File: config.mk
export PLATFORM = asap7
export DESIGN_NAME = rom_arbiter_rr
export DESIGN_NICKNAME = d
export VERILOG_FILES = /design/src/rtl/rom_arbiter_rr.sv
export SDC_FILE = /design/constraint.sdc
export NUM_CORES = 1
export LEC_CHECK = 0
export ABC_AREA = 1
export BUFFER_PORTS_ARGS = -buffer_cell BUFx2_ASAP7_75t_R
export CORE_ASPECT_RATIO = 1.5
export CORE_MARGIN = 1.2
export CORE_UTILIZATION = 35
export CORNER = TC
export CTS_BUF_LIST = BUFx4_ASAP7_75t_R
export DETAILED_ROUTE_END_ITERATION = 10
export HOLD_SLACK_MARGIN = 5.0
export PLACE_DENSITY = 0.66
export SLEW_MARGIN = 15
export SYNTH_ARGS = -nofsm -noshare
export SYNTH_HDL_FRONTEND = slang
export SYNTH_SLANG_ARGS = --single-unit
File: constraint.sdc
# times in ps, capacitances in fF
create_clock -name clk -period 480 [get_ports clk]
set_clock_uncertainty 15 [all_clocks]
set_input_delay 48 -clock clk [delete_from_list [all_inputs] [get_ports clk]]
set_output_delay 48 -clock clk [all_outputs]
set_load 5 [all_outputs]
File: src/rtl/rom_arbiter_rr.sv
// 4-port round-robin ROM read arbiter with burst lock and per-port data-valid return pipe.
// Latency: grant/accept combinational; dvalidN exactly RD_LATENCY cycles after acceptN.
// Backpressure: mem_accept=0 stalls all ports; requests stay pending.
// Optional fixed-port preemption when ROM_ARB_PREEMPT_EN is defined.
module rom_arbiter_rr #(
    parameter int ADDR_WIDTH = 10,
    parameter int DATA_WIDTH = 32,
    parameter int RD_LATENCY = 1,
    parameter int MAX_BURST  = 4
) (
    input  logic                  clk,
    input  logic                  rst_b,
    input  logic                  rd0,
    input  logic                  rd1,
    input  logic                  rd2,
    input  logic                  rd3,
    input  logic [ADDR_WIDTH-1:0] addr0,
    input  logic [ADDR_WIDTH-1:0] addr1,
    input  logic [ADDR_WIDTH-1:0] addr2,
    input  logic [ADDR_WIDTH-1:0] addr3,
    output logic                  accept0,
    output logic                  accept1,
    output logic                  accept2,
    output logic                  accept3,
    output logic                  dvalid0,
    output logic                  dvalid1,
    output logic                  dvalid2,
    output logic                  dvalid3,
    output logic [DATA_WIDTH-1:0] data,
    output logic                  mem_rd,
    output logic [ADDR_WIDTH-1:0] mem_addr,
`ifdef ROM_ARB_PREEMPT_EN
    input  logic                  preempt_en,
    input  logic [1:0]            preempt_port,
`endif
    input  logic                  mem_accept,
    input  logic [DATA_WIDTH-1:0] mem_d4rd
);

    localparam logic [3:0] MAXB = 4'(MAX_BURST);

    logic [3:0]            req;
    logic [ADDR_WIDTH-1:0] addr_arr [4];

    logic [1:0] ptr_q, ptr_d;
    logic [1:0] owner_q, owner_d;
    logic [3:0] cnt_q, cnt_d;
    logic [3:0] cnt_nx;

    logic       lock_hit;
    logic       rr_vld;
    logic [1:0] rr_id;
    logic       pre_hit;
    logic [1:0] pre_port;
    logic       grant_vld;
    logic [1:0] grant_id;
    logic       acc_any;
    logic [3:0] acc_vec;

    logic [RD_LATENCY-1:0] tag_v_q;
    logic [1:0]            tag_id_q [RD_LATENCY];

    assign req         = {rd3, rd2, rd1, rd0};
    assign addr_arr[0] = addr0;
    assign addr_arr[1] = addr1;
    assign addr_arr[2] = addr2;
    assign addr_arr[3] = addr3;

`ifdef ROM_ARB_PREEMPT_EN
    assign pre_hit  = preempt_en & req[preempt_port];
    assign pre_port = preempt_port;
`else
    assign pre_hit  = 1'b0;
    assign pre_port = 2'd0;
`endif

    assign lock_hit = (cnt_q != 4'd0) && req[owner_q];

    // Circular search from ptr: walk offsets high to low so the nearest requester wins.
    always_comb begin
        rr_vld = 1'b0;
        rr_id  = ptr_q;
        for (int k = 3; k >= 0; k--) begin
            if (req[ptr_q + 2'(k)]) begin
                rr_vld = 1'b1;
                rr_id  = ptr_q + 2'(k);
            end
        end
    end

    always_comb begin
        grant_vld = rr_vld;
        grant_id  = rr_id;
        if (pre_hit) begin
            grant_vld = 1'b1;
            grant_id  = pre_port;
        end else if (lock_hit) begin
            grant_vld = 1'b1;
            grant_id  = owner_q;
        end
    end

    assign mem_rd   = |req;
    assign mem_addr = grant_vld ? addr_arr[grant_id] : '0;
    assign acc_any  = rst_b & mem_accept & mem_rd & grant_vld;

    always_comb begin
        acc_vec = 4'b0000;
        if (acc_any) acc_vec[grant_id] = 1'b1;
    end

    assign accept0 = acc_vec[0];
    assign accept1 = acc_vec[1];
    assign accept2 = acc_vec[2];
    assign accept3 = acc_vec[3];

    // Release first; a same-cycle accept then overrides owner/count as needed.
    always_comb begin
        ptr_d   = ptr_q;
        owner_d = owner_q;
        cnt_d   = cnt_q;
        cnt_nx  = 4'd1;
        if ((cnt_q != 4'd0) && !req[owner_q]) begin
            cnt_d = 4'd0;
            ptr_d = owner_q + 2'd1;
        end
        if (acc_any && !pre_hit) begin
            if ((cnt_q == 4'd0) || (owner_q != grant_id)) cnt_nx = 4'd1;
            else                                          cnt_nx = cnt_q + 4'd1;
            owner_d = grant_id;
            if (cnt_nx == MAXB) begin
                cnt_d = 4'd0;
                ptr_d = grant_id + 2'd1;
            end else begin
                cnt_d = cnt_nx;
            end
        end
    end

    always_ff @(posedge clk or negedge rst_b) begin
        if (!rst_b) begin
            ptr_q   <= 2'd0;
            owner_q <= 2'd0;
            cnt_q   <= 4'd0;
        end else begin
            ptr_q   <= ptr_d;
            owner_q <= owner_d;
            cnt_q   <= cnt_d;
        end
    end

    always_ff @(posedge clk or negedge rst_b) begin
        if (!rst_b) begin
            tag_v_q <= '0;
            for (int i = 0; i < RD_LATENCY; i++) tag_id_q[i] <= 2'd0;
        end else begin
            tag_v_q[0]  <= acc_any;
            tag_id_q[0] <= grant_id;
            for (int i = 1; i < RD_LATENCY; i++) begin
                tag_v_q[i]  <= tag_v_q[i-1];
                tag_id_q[i] <= tag_id_q[i-1];
            end
        end
    end

    assign dvalid0 = rst_b & tag_v_q[RD_LATENCY-1] & (tag_id_q[RD_LATENCY-1] == 2'd0);
    assign dvalid1 = rst_b & tag_v_q[RD_LATENCY-1] & (tag_id_q[RD_LATENCY-1] == 2'd1);
    assign dvalid2 = rst_b & tag_v_q[RD_LATENCY-1] & (tag_id_q[RD_LATENCY-1] == 2'd2);
    assign dvalid3 = rst_b & tag_v_q[RD_LATENCY-1] & (tag_id_q[RD_LATENCY-1] == 2'd3);

    assign data = mem_d4rd;

endmodule
==> flow_summary_export.csv, run 1 <==
group,metric,value,unit
run_status,status,"finished clean",
yosys,ys.flop_type,"DFFASRHQNx1",
timing,finalHoldViolCount,0,
worst_setup_path,critPathKind,"reg -> out",
placed_design,place.detailed.hpwl,483,um
route,drc,0,
yosys,yosysWarnings,1,
placed_design,place_inst,369,
yosys,synth_area,26.4,um^2
timing,period_share,98.8,%
yosys,yosysTopAreaCell,"NAND2x1",
worst_hold_path,min_path_type,"in -> async",
finish,fin_area,32.8,um^2
yosys,netlist_instances,254,
floorplanning,die_w,9.49,um
yosys,async_reset_ff_share,100,%
yosys,yosysSeqAreaShare,15.8,%
timing,final.setup.tns,0,ps
route,wire_per_inst,1.58,um
finish,diodes,0,
route,avgViaCountPerCell,5.66,
finish,drive_gt1_share,36.5,%
clock_tree,clkSinkCount,11,
yosys,netlist.area_leader.share,17.9,%
clock_tree,clkTransAtPathRegs,15,ps
placed_design,port_buffers,65,
global_route,grt_max_degree,18,
route,wl_m3,292,um
route,routed_wl,610,um
yosys,synthTopCellsByCount,"54 x NAND2x1, 36 x BUFx2, 27 x AO21x1",
timing,slew_violations,0,
floorplanning,fp.dieH,13.0,um
timing,fin_ws,5.74,ps
worst_setup_path,crit_path_start_kind,"flop",
clock_tree,htreeDepth,1,
global_route,first_global_vias,2162,
worst_setup_path,end_kind,"primary output",
floorplanning,core_area,72.0,um^2
finish,multi_input_area,17.2,um^2
floorplanning,ios,130,
clock_tree,cts_buffers,3,
run,maxCapViolations,0,
route,wl_m4,50,um
route,dr.first_iter.drc_count,17,
worst_setup_path,worstPathArrival,411,ps
placed_design,place_congestion,0.561,
route,routedLengthm2,193,um
clock_tree,cts_tree,"done",
clock_tree,clk_latency,48,ps
timing,fmaxAchievable,2110,MHz
yosys,ys_seq_elements,11,
finish,fin_cells,386,
worst_setup_path,worstPathMaxFanout,8,
floorplanning,start_util,36.6,%
worst_setup_path,required,417,ps
route,postRouteAntennaNets,0,
clock_tree,clk_root_buffer_cell,"BUFx4",
floorplanning,rows,38,
timing,setup_violations,0,
floorplanning,dieArea,124,um^2
global_route,grt_pass1_wl,953,um
global_route,track_usage,6.01,%
yosys,syn_area_per_cell,0.104,um^2
timing,min_period,474,ps
timing,rsz0062_at_grt,"yes",
yosys,synth_most_common_cell,"NAND2x1",
timing,slew_headroom,70.9,%
global_route,overflow,0,
yosys,yosys-top-cells-area,"NAND2x1 18%, DFFASRHQNx1 16%, AOI21x1 11%, BUFx2 9.9%, AO21x1 9.0%",
yosys,yosys.cell_types.count,24,
route,vias,2184,
finish,regArea,4.17,um^2
timing,worst_pin_slew,93.2,ps
finish,fillCellCount,416,
worst_setup_path,reg2reg_slack,91,ps
clock_tree,cts_buffer_depth,2,
finish,area_growth,24.4,%
finish,nets,390,
placed_design,place_area,30.6,um^2
placed_design,place_ws,28.1,ps
route,drtPass1Iterations,2,
## worst paths after layout
kind                               start          end  cells past startpoint
worst max-delay path            ptr_q[0]  mem_addr[7]                     14
worst min-delay path               rst_b     cnt_q[2]                      3
worst max register to register  ptr_q[0]     ptr_q[1]                     11
worst min register to register  cnt_q[1]     cnt_q[1]                      1
max in group asynchronous          rst_b     cnt_q[3]                      3
min in group clk                cnt_q[1]     cnt_q[1]                      1
## critical path, stage by stage, from the launching register on
cell and delay (ps):
DFFASRHQNx1 72, BUFx6f 29, XOR2x2 42, OAI21x1 19
OAI21x1 16, INVx2 10, AOI21x1 16, AOI21x1 17
AOI21x1 17, BUFx6f 26, BUFx6f 24, NAND2x1 9
AO21x1 22, AOI21x1 13, BUFx3 26
## routing by layer
metal / share of wire (%) / track usage (%)
M7: 0 / 0
M6: 0 / 0.156
M5: 12 / 5.07
M4: 8.2 / 1.90
M3: 48 / 11.8
M2: 32 / 10.8
## flip-flops by register name, summed over array words and instances, names as in the netlist
register and flops:
tag_id_q 2, ptr_q 2, owner_q 2, tag_v_q 1, cnt_q 4
## through the flow
step / utilization, % / hold WS, ps
finish: 45.6 / 20.0
global route: 45.6 / 21.2
CTS: 44.5 / 21.5
detailed placement: 42.4 / 38.7
global placement: 42.4 / 37.9
floorplan: - / 11.8
## placed cells by master (no fill, tap or decap), types with 2 or more instances in the layout
cell         instances
BUFx2               58
NAND2x1             54
AO21x1              27
AOI21x1             24
INVx1               22
BUFx3               20
NOR2x1              18
OAI21x1             11
DFFASRHQNx1         11
TIEHIx1             11
AND2x2              10
AND3x1               8
XOR2x2               5
INVx2                4
OAI22x1              4
BUFx4                4
OR3x1                3
BUFx6f               3
XNOR2x2              2
NOR3x1               2
BUFx12f              2
## area by class of cell
cell class | count | share of cell area (%)
clock buffers | 4 | 1.24
inverters | 27 | 3.95
multi-input cells | 173 | 52.5
flip-flops and latches | 11 | 12.7
well taps | 76 | 6.75
tie cells | 11 | 1.47
repair buffers | 83 | 21.1
repair inverters | 1 | 0.266
## cell families after synthesis
group                  share of synthesized area [%]
XOR/XNOR                                        4.25
flip-flops                                      15.8
AND/OR/NAND/NOR                                 33.8
other                                          0.166
AO/OA/AOI/OAI                                   27.0
buffers and inverters                           19.0
## what timing repair did
item	in CTS	in global routing
setup endpoints to repair	13	11
gates cloned	1	2
resized for setup	19	7
setup buffers	4	4
hold buffers	2	0
endpoints found under the hold margin	11	0
pin swaps	1	4
Power of run 1 is not shown: default switching activity piles up to over one toggle a cycle in this logic, so the estimate is an artifact.
==> run 2, diff against run 1 <==
--- a/config.mk
+++ b/config.mk
@@ -8,7 +8,7 @@
 export ABC_AREA = 1
 export BUFFER_PORTS_ARGS = -buffer_cell BUFx2_ASAP7_75t_R
 export CORE_ASPECT_RATIO = 1.5
-export CORE_MARGIN = 1.2
+export CORE_MARGIN = 1
 export CORE_UTILIZATION = 35
 export CORNER = TC
 export CTS_BUF_LIST = BUFx4_ASAP7_75t_R
==> constraint.sdc (replaced) <==
# times in ps, capacitances in fF
create_clock -name clk -period 480 [get_ports clk]
set_clock_uncertainty 15 [all_clocks]
set_input_delay 48 -clock clk [delete_from_list [all_inputs] [get_ports clk]]
set_output_delay 48 -clock clk [all_outputs]
set_load 0.5 [all_outputs]
==> run 2 against run 1 <==
  * Die area down 7.2%
  * Routed wire length up 0.82%
  * Clock-buffer cell count unchanged
  * Register-to-register slack better by 7 ps
  * Flip-flop and latch count unchanged
  * Critical path type unchanged
  * Critical endpoint is now mem_addr[5]
==> flow_summary_export.csv, run 2 (synthesis results as in run 1) <==
group,metric,value,unit
worst_setup_path,r2r_cells,13,
floorplanning,core_area,73.9,um^2
route,drtPass1Iterations,3,
global_route,grt_pass1_wl,939,um
floorplanning,dieArea,115,um^2
worst_setup_path,startpoint,"ptr_q[0]",
floorplanning,fp.dieH,12.6,um
placed_design,place_inst,370,
clock_tree,cts_buffer_depth,2,
timing,finalHoldViolCount,0,
worst_setup_path,critPathKind,"reg -> out",
clock_tree,clk_latency,48,ps
finish,drive_gt1_share,36.0,%
worst_setup_path,reg2reg_slack,98,ps
floorplanning,rows,39,
worst_setup_path,worstPathMaxFanout,13,
timing,slew_headroom,69.2,%
worst_setup_path,crit_end,"mem_addr[5]",
finish,layout_common_cells,"65 x BUFx2, 54 x NAND2x1, 27 x AO21x1, 24 x AOI21x1, 22 x INVx1",
run,maxCapViolations,0,
route,routedLengthm2,192,um
clock_tree,clkTransAtPathRegs,16,ps
clock_tree,clkSinkCount,11,
finish,multi_input_area,17.2,um^2
finish,fillCellCount,424,
clock_tree,htreeDepth,1,
run_status,status,"finished clean",
placed_design,port_buffers,65,
finish,regArea,4.17,um^2
timing,setup_violations,0,
timing,slew_violations,0,
worst_setup_path,required,417,ps
route,vias,2236,
finish,fin_cells,386,
timing,period_share,98.0,%
global_route,first_global_vias,2157,
timing,min_period,470,ps
timing,worst_pin_slew,98.4,ps
route,dr.first_iter.drc_count,15,
finish,max_flop_register,"cnt_q",
finish,area_growth,23.4,%
finish,largest_reg_flops,4,
worst_setup_path,crit_path_start_kind,"flop",
route,wire_per_inst,1.59,um
finish,nets,388,
clock_tree,clk_root_buffer_cell,"BUFx4",
route,wl_m3,312,um
finish,layout_commonest_cell,"BUFx2",
worst_setup_path,worst_r2r_endpoint,"ptr_q[0]",
route,routed_wl,615,um
timing,fmaxAchievable,2130,MHz
worst_setup_path,rr_startpoint,"ptr_q[0]",
clock_tree,cts_tree,"done",
worst_setup_path,end_kind,"primary output",
placed_design,place.detailed.hpwl,472,um
placed_design,place_congestion,0.555,
timing,rsz0062_at_grt,"yes",
floorplanning,start_util,35.7,%
global_route,grt_max_degree,14,
floorplanning,ios,130,
worst_setup_path,worstPathArrival,407,ps
global_route,track_usage,6.48,%
floorplanning,die_w,9.09,um
route,avgViaCountPerCell,5.79,
route,wl_m4,46,um
global_route,overflow,0,
route,postRouteAntennaNets,0,
finish,diodes,0,
route,drc,0,
worst_hold_path,min_path_type,"in -> async",
clock_tree,cts_buffers,3,
-- run 2: routing by layer --
metal | GRT usage (%) | share of wire, %
M5 | 4.59 | 10
M4 | 1.79 | 7.5
M6 | 0.117 | 0
M2 | 11.6 | 31
M7 | 0 | 0
M3 | 13.6 | 51
-- run 2: critical path, stage by stage (launching register included) --
cell	delay (ps)
DFFASRHQNx1	72
BUFx6f	29
XOR2x2	42
OAI21x1	20
OAI21x1	16
INVx2	10
AOI21x1	16
AOI21x1	18
AOI21x1	17
BUFx6f	25
BUFx12f	23
NAND2x1	10
AO21x1	22
AOI21x1	12
BUFx2	21
-- run 2: how the worst min path moves through the flow --
stage | from | to | slack, ps | cells past startpoint
after floorplan | rst_b | cnt_q[0] | 12 | 0
after global placement | rst_b | ptr_q[1] | 39 | 1
after detailed placement | rst_b | ptr_q[1] | 39 | 1
after CTS | rst_b | ptr_q[0] | 21 | 3
after global routing | rst_b | ptr_q[1] | 22 | 3
final | rst_b | owner_q[0] | 22 | 3
-- run 2: timing repair --
action | 4_1_cts | 5_1_grt
cloned | 2 | 1
hold buffers | 2 | 0
setup endpoints to repair | 10 | 11
gates resized for setup | 4 | 11
pin swaps | 1 | 2
setup buffers | 1 | 6
hold endpoints to repair | 11 | 0
-- run 2: stage by stage --
stage	instance area [um^2]	util, %	setup TNS [ps]	hold WS [ps]	setup slack, ps
5_1_grt	32.6	44.0	-14.7	21.8	-3.80
2_1_floorplan	26.8	-	0	11.8	66.1
6_report	32.6	44.0	0	21.5	9.75
3_5_place_dp	30.6	41.4	0	39.0	48.2
4_1_cts	31.6	42.7	0	21.2	0.570
3_3_place_gp	30.6	41.4	0	38.5	53.0
-- run 2: cell type report --
class                           count  area share (%)
Tie cell                           11            1.48
Timing Repair Buffer               81            20.3
Sequential cell                    11            12.8
Timing Repair inverter              1           0.269
Tap cell                           78            6.99
Clock buffer                        4            1.25
Multi-Input combinational cell    173            52.9
Inverter                           27            3.99
Power of run 2 is left out for the same reason.
==> run 3, diff against run 2 <==
--- a/config.mk
+++ b/config.mk
@@ -6,12 +6,13 @@
 export NUM_CORES = 1
 export LEC_CHECK = 0
 export ABC_AREA = 1
-export BUFFER_PORTS_ARGS = -buffer_cell BUFx2_ASAP7_75t_R
+export BUFFER_PORTS_ARGS = -buffer_cell BUFx3_ASAP7_75t_R
 export CORE_ASPECT_RATIO = 1.5
 export CORE_MARGIN = 1
 export CORE_UTILIZATION = 35
 export CORNER = TC
 export CTS_BUF_LIST = BUFx4_ASAP7_75t_R
+export CTS_CLUSTER_DIAMETER = 30
 export DETAILED_ROUTE_END_ITERATION = 10
 export HOLD_SLACK_MARGIN = 5.0
 export PLACE_DENSITY = 0.66
==> run 3 against run 2 <==
  * Global-route usage decreased by 0.051 points
  * Clock-buffer cell count unchanged
  * Maximum frequency is 0.24% higher
  * Flip-flop and latch count unchanged
  * Final cell count up 0.78%
  * Routed wire length shrank 3.6%
==> flow_summary_export.csv, run 3 (synthesis results as in run 1) <==
group,metric,value,unit
run_status,status,"finished clean",
timing,min_period,469,ps
finish,fillCellCount,415,
worst_setup_path,crit_chain,"BUFx6f -> BUFx6f -> XNOR2x2 -> NOR2x1 -> OAI21x1 -> AOI21x1 -> AOI21x1 -> AOI21x1 -> BUFx6f -> BUFx6f -> NAND2x1 -> AO21x1 -> AOI21x1 -> BUFx3",
global_route,first_global_vias,2129,
timing,slew_violations,0,
placed_design,port_buffers,65,
finish,nets,391,
worst_setup_path,end_kind,"primary output",
worst_setup_path,critPathMaxStageDelay,66,ps
worst_setup_path,required,417,ps
finish,largest_reg_flops,4,
clock_tree,cts_tree,"done",
global_route,overflow,0,
global_route,track_usage,6.43,%
clock_tree,htreeDepth,1,
clock_tree,clk_root_buffer_cell,"BUFx4",
floorplanning,die_w,9.09,um
finish,drive_gt1_share,37.3,%
floorplanning,dieArea,115,um^2
clock_tree,cts_buffer_depth,2,
floorplanning,core_area,73.9,um^2
global_route,grt_pass1_wl,941,um
worst_setup_path,cp_slowest_cell,"DFFASRHQNx1",
route,avgViaCountPerCell,5.75,
worst_setup_path,path_buf_inv,5,
clock_tree,clk_latency,48,ps
route,dr.first_iter.drc_count,20,
timing,slew_headroom,70.4,%
placed_design,place_congestion,0.579,
clock_tree,clkSinkCount,11,
floorplanning,fp.dieH,12.6,um
timing,setup_violations,0,
worst_setup_path,cpLargestDelayFamily,"buffers and inverters",
route,drc,0,
floorplanning,ios,130,
timing,worst_pin_slew,94.6,ps
run,maxCapViolations,0,
timing,final.setup.tns,0,ps
global_route,grt_max_degree,14,
route,wire_per_inst,1.52,um
clock_tree,cts_buffers,3,
placed_design,place.detailed.hpwl,471,um
timing,period_share,97.7,%
route,vias,2236,
finish,max_flop_register,"cnt_q",
worst_hold_path,min_path_type,"in -> async",
worst_setup_path,worstPathMaxFanout,12,
route,postRouteAntennaNets,0,
finish,area_growth,28.0,%
timing,finalHoldViolCount,0,
timing,fmaxAchievable,2130,MHz
clock_tree,clkTransAtPathRegs,17,ps
floorplanning,rows,39,
finish,layout_common_cells,"77 x BUFx3, 54 x NAND2x1, 27 x AO21x1, 24 x AOI21x1, 22 x INVx1",
worst_setup_path,worstPathArrival,406,ps
worst_setup_path,crit_path_start_kind,"flop",
route,drtPass1Iterations,3,
timing,rsz0062_at_grt,"no",
finish,diodes,0,
worst_setup_path,critPathKind,"reg -> out",
floorplanning,start_util,35.7,%
route,routed_wl,593,um
finish,layout_commonest_cell,"BUFx3",
[run 3: cell types whose count changed in the layout (fill, tap and decap cells not counted), moves of 2 or more]
| cell | previous run | this run |
|---|---|---|
| BUFx3 | 12 | 77 |
| BUFx2 | 65 | 2 |
| BUFx6f | 2 | 4 |
| NOR2x1 | 18 | 16 |
| NOR2x2 | 1 | 3 |
[run 3: what timing repair did]
item / in CTS / in global routing
hold endpoints to repair: 11 / 0
setup buffers: 1 / 10
cloned: 2 / 0
resized for setup: 3 / 11
endpoints found under the setup margin: 10 / 11
hold buffers: 2 / 0
pin swaps: 1 / 7
[run 3: layout make-up]
type / instances / area (um^2) / area share, %
timing repair inverter: 1 / 0.0729 / 0.216
tie: 11 / 0.481 / 1.42
sequential: 11 / 4.17 / 12.3
tap: 78 / 2.27 / 6.73
clock buffer: 4 / 0.408 / 1.21
multi-input combinational: 173 / 17.4 / 51.4
inverter: 27 / 1.30 / 3.84
timing repair buffer: 84 / 7.73 / 22.9
[run 3: worst register-to-register path: cells and delay by family, from the launching register on]
kind / cells / stage delay, ps
flops: 1 / 68
simple gates: 2 / 24
xor+xnor: 2 / 94
buf+inv: 3 / 102
compound gates: 4 / 72
[run 3: metal layers]
layer,global-route usage [%],part of all wire (%),vias up,routed length (um)
M7,0,0,-,0
M3,12.9,50,125,298
M6,0.117,0,0,0
M2,11.9,31,1124,185
M4,1.68,7.1,100,42
M1,-,-,883,-
M5,4.88,11,4,66
[run 3: worst paths after layout]
| path | slack [ps] | cells past startpoint | start | endpoint |
|---|---|---|---|---|
| worst max-delay path | 11 | 14 | ptr_q[0] | mem_addr[8] |
| worst min-delay path | 17 | 3 | rst_b | owner_q[1] |
| worst max register to register | 88 | 11 | ptr_q[0] | ptr_q[1] |
| worst min register to register | 46 | 1 | cnt_q[1] | cnt_q[1] |
| max in group asynchronous | 417 | 3 | rst_b | cnt_q[0] |
| min in group clk | 46 | 1 | cnt_q[1] | cnt_q[1] |
[run 3: through the flow]
step                instances  setup slack, ps  hold slack (ps)  utilization (%)  cell area, um^2
floorplan                 264             66.1             11.8                -             26.8
global placement          370             54.6             33.0             42.7             31.6
detailed placement        370             49.2             33.4             42.7             31.6
CTS                       379            0.754             18.6             44.0             32.5
global route              389             1.04             17.6             45.7             33.8
finish                    389             10.9             17.4             45.7             33.8
Power of run 3 is left out for the same reason.
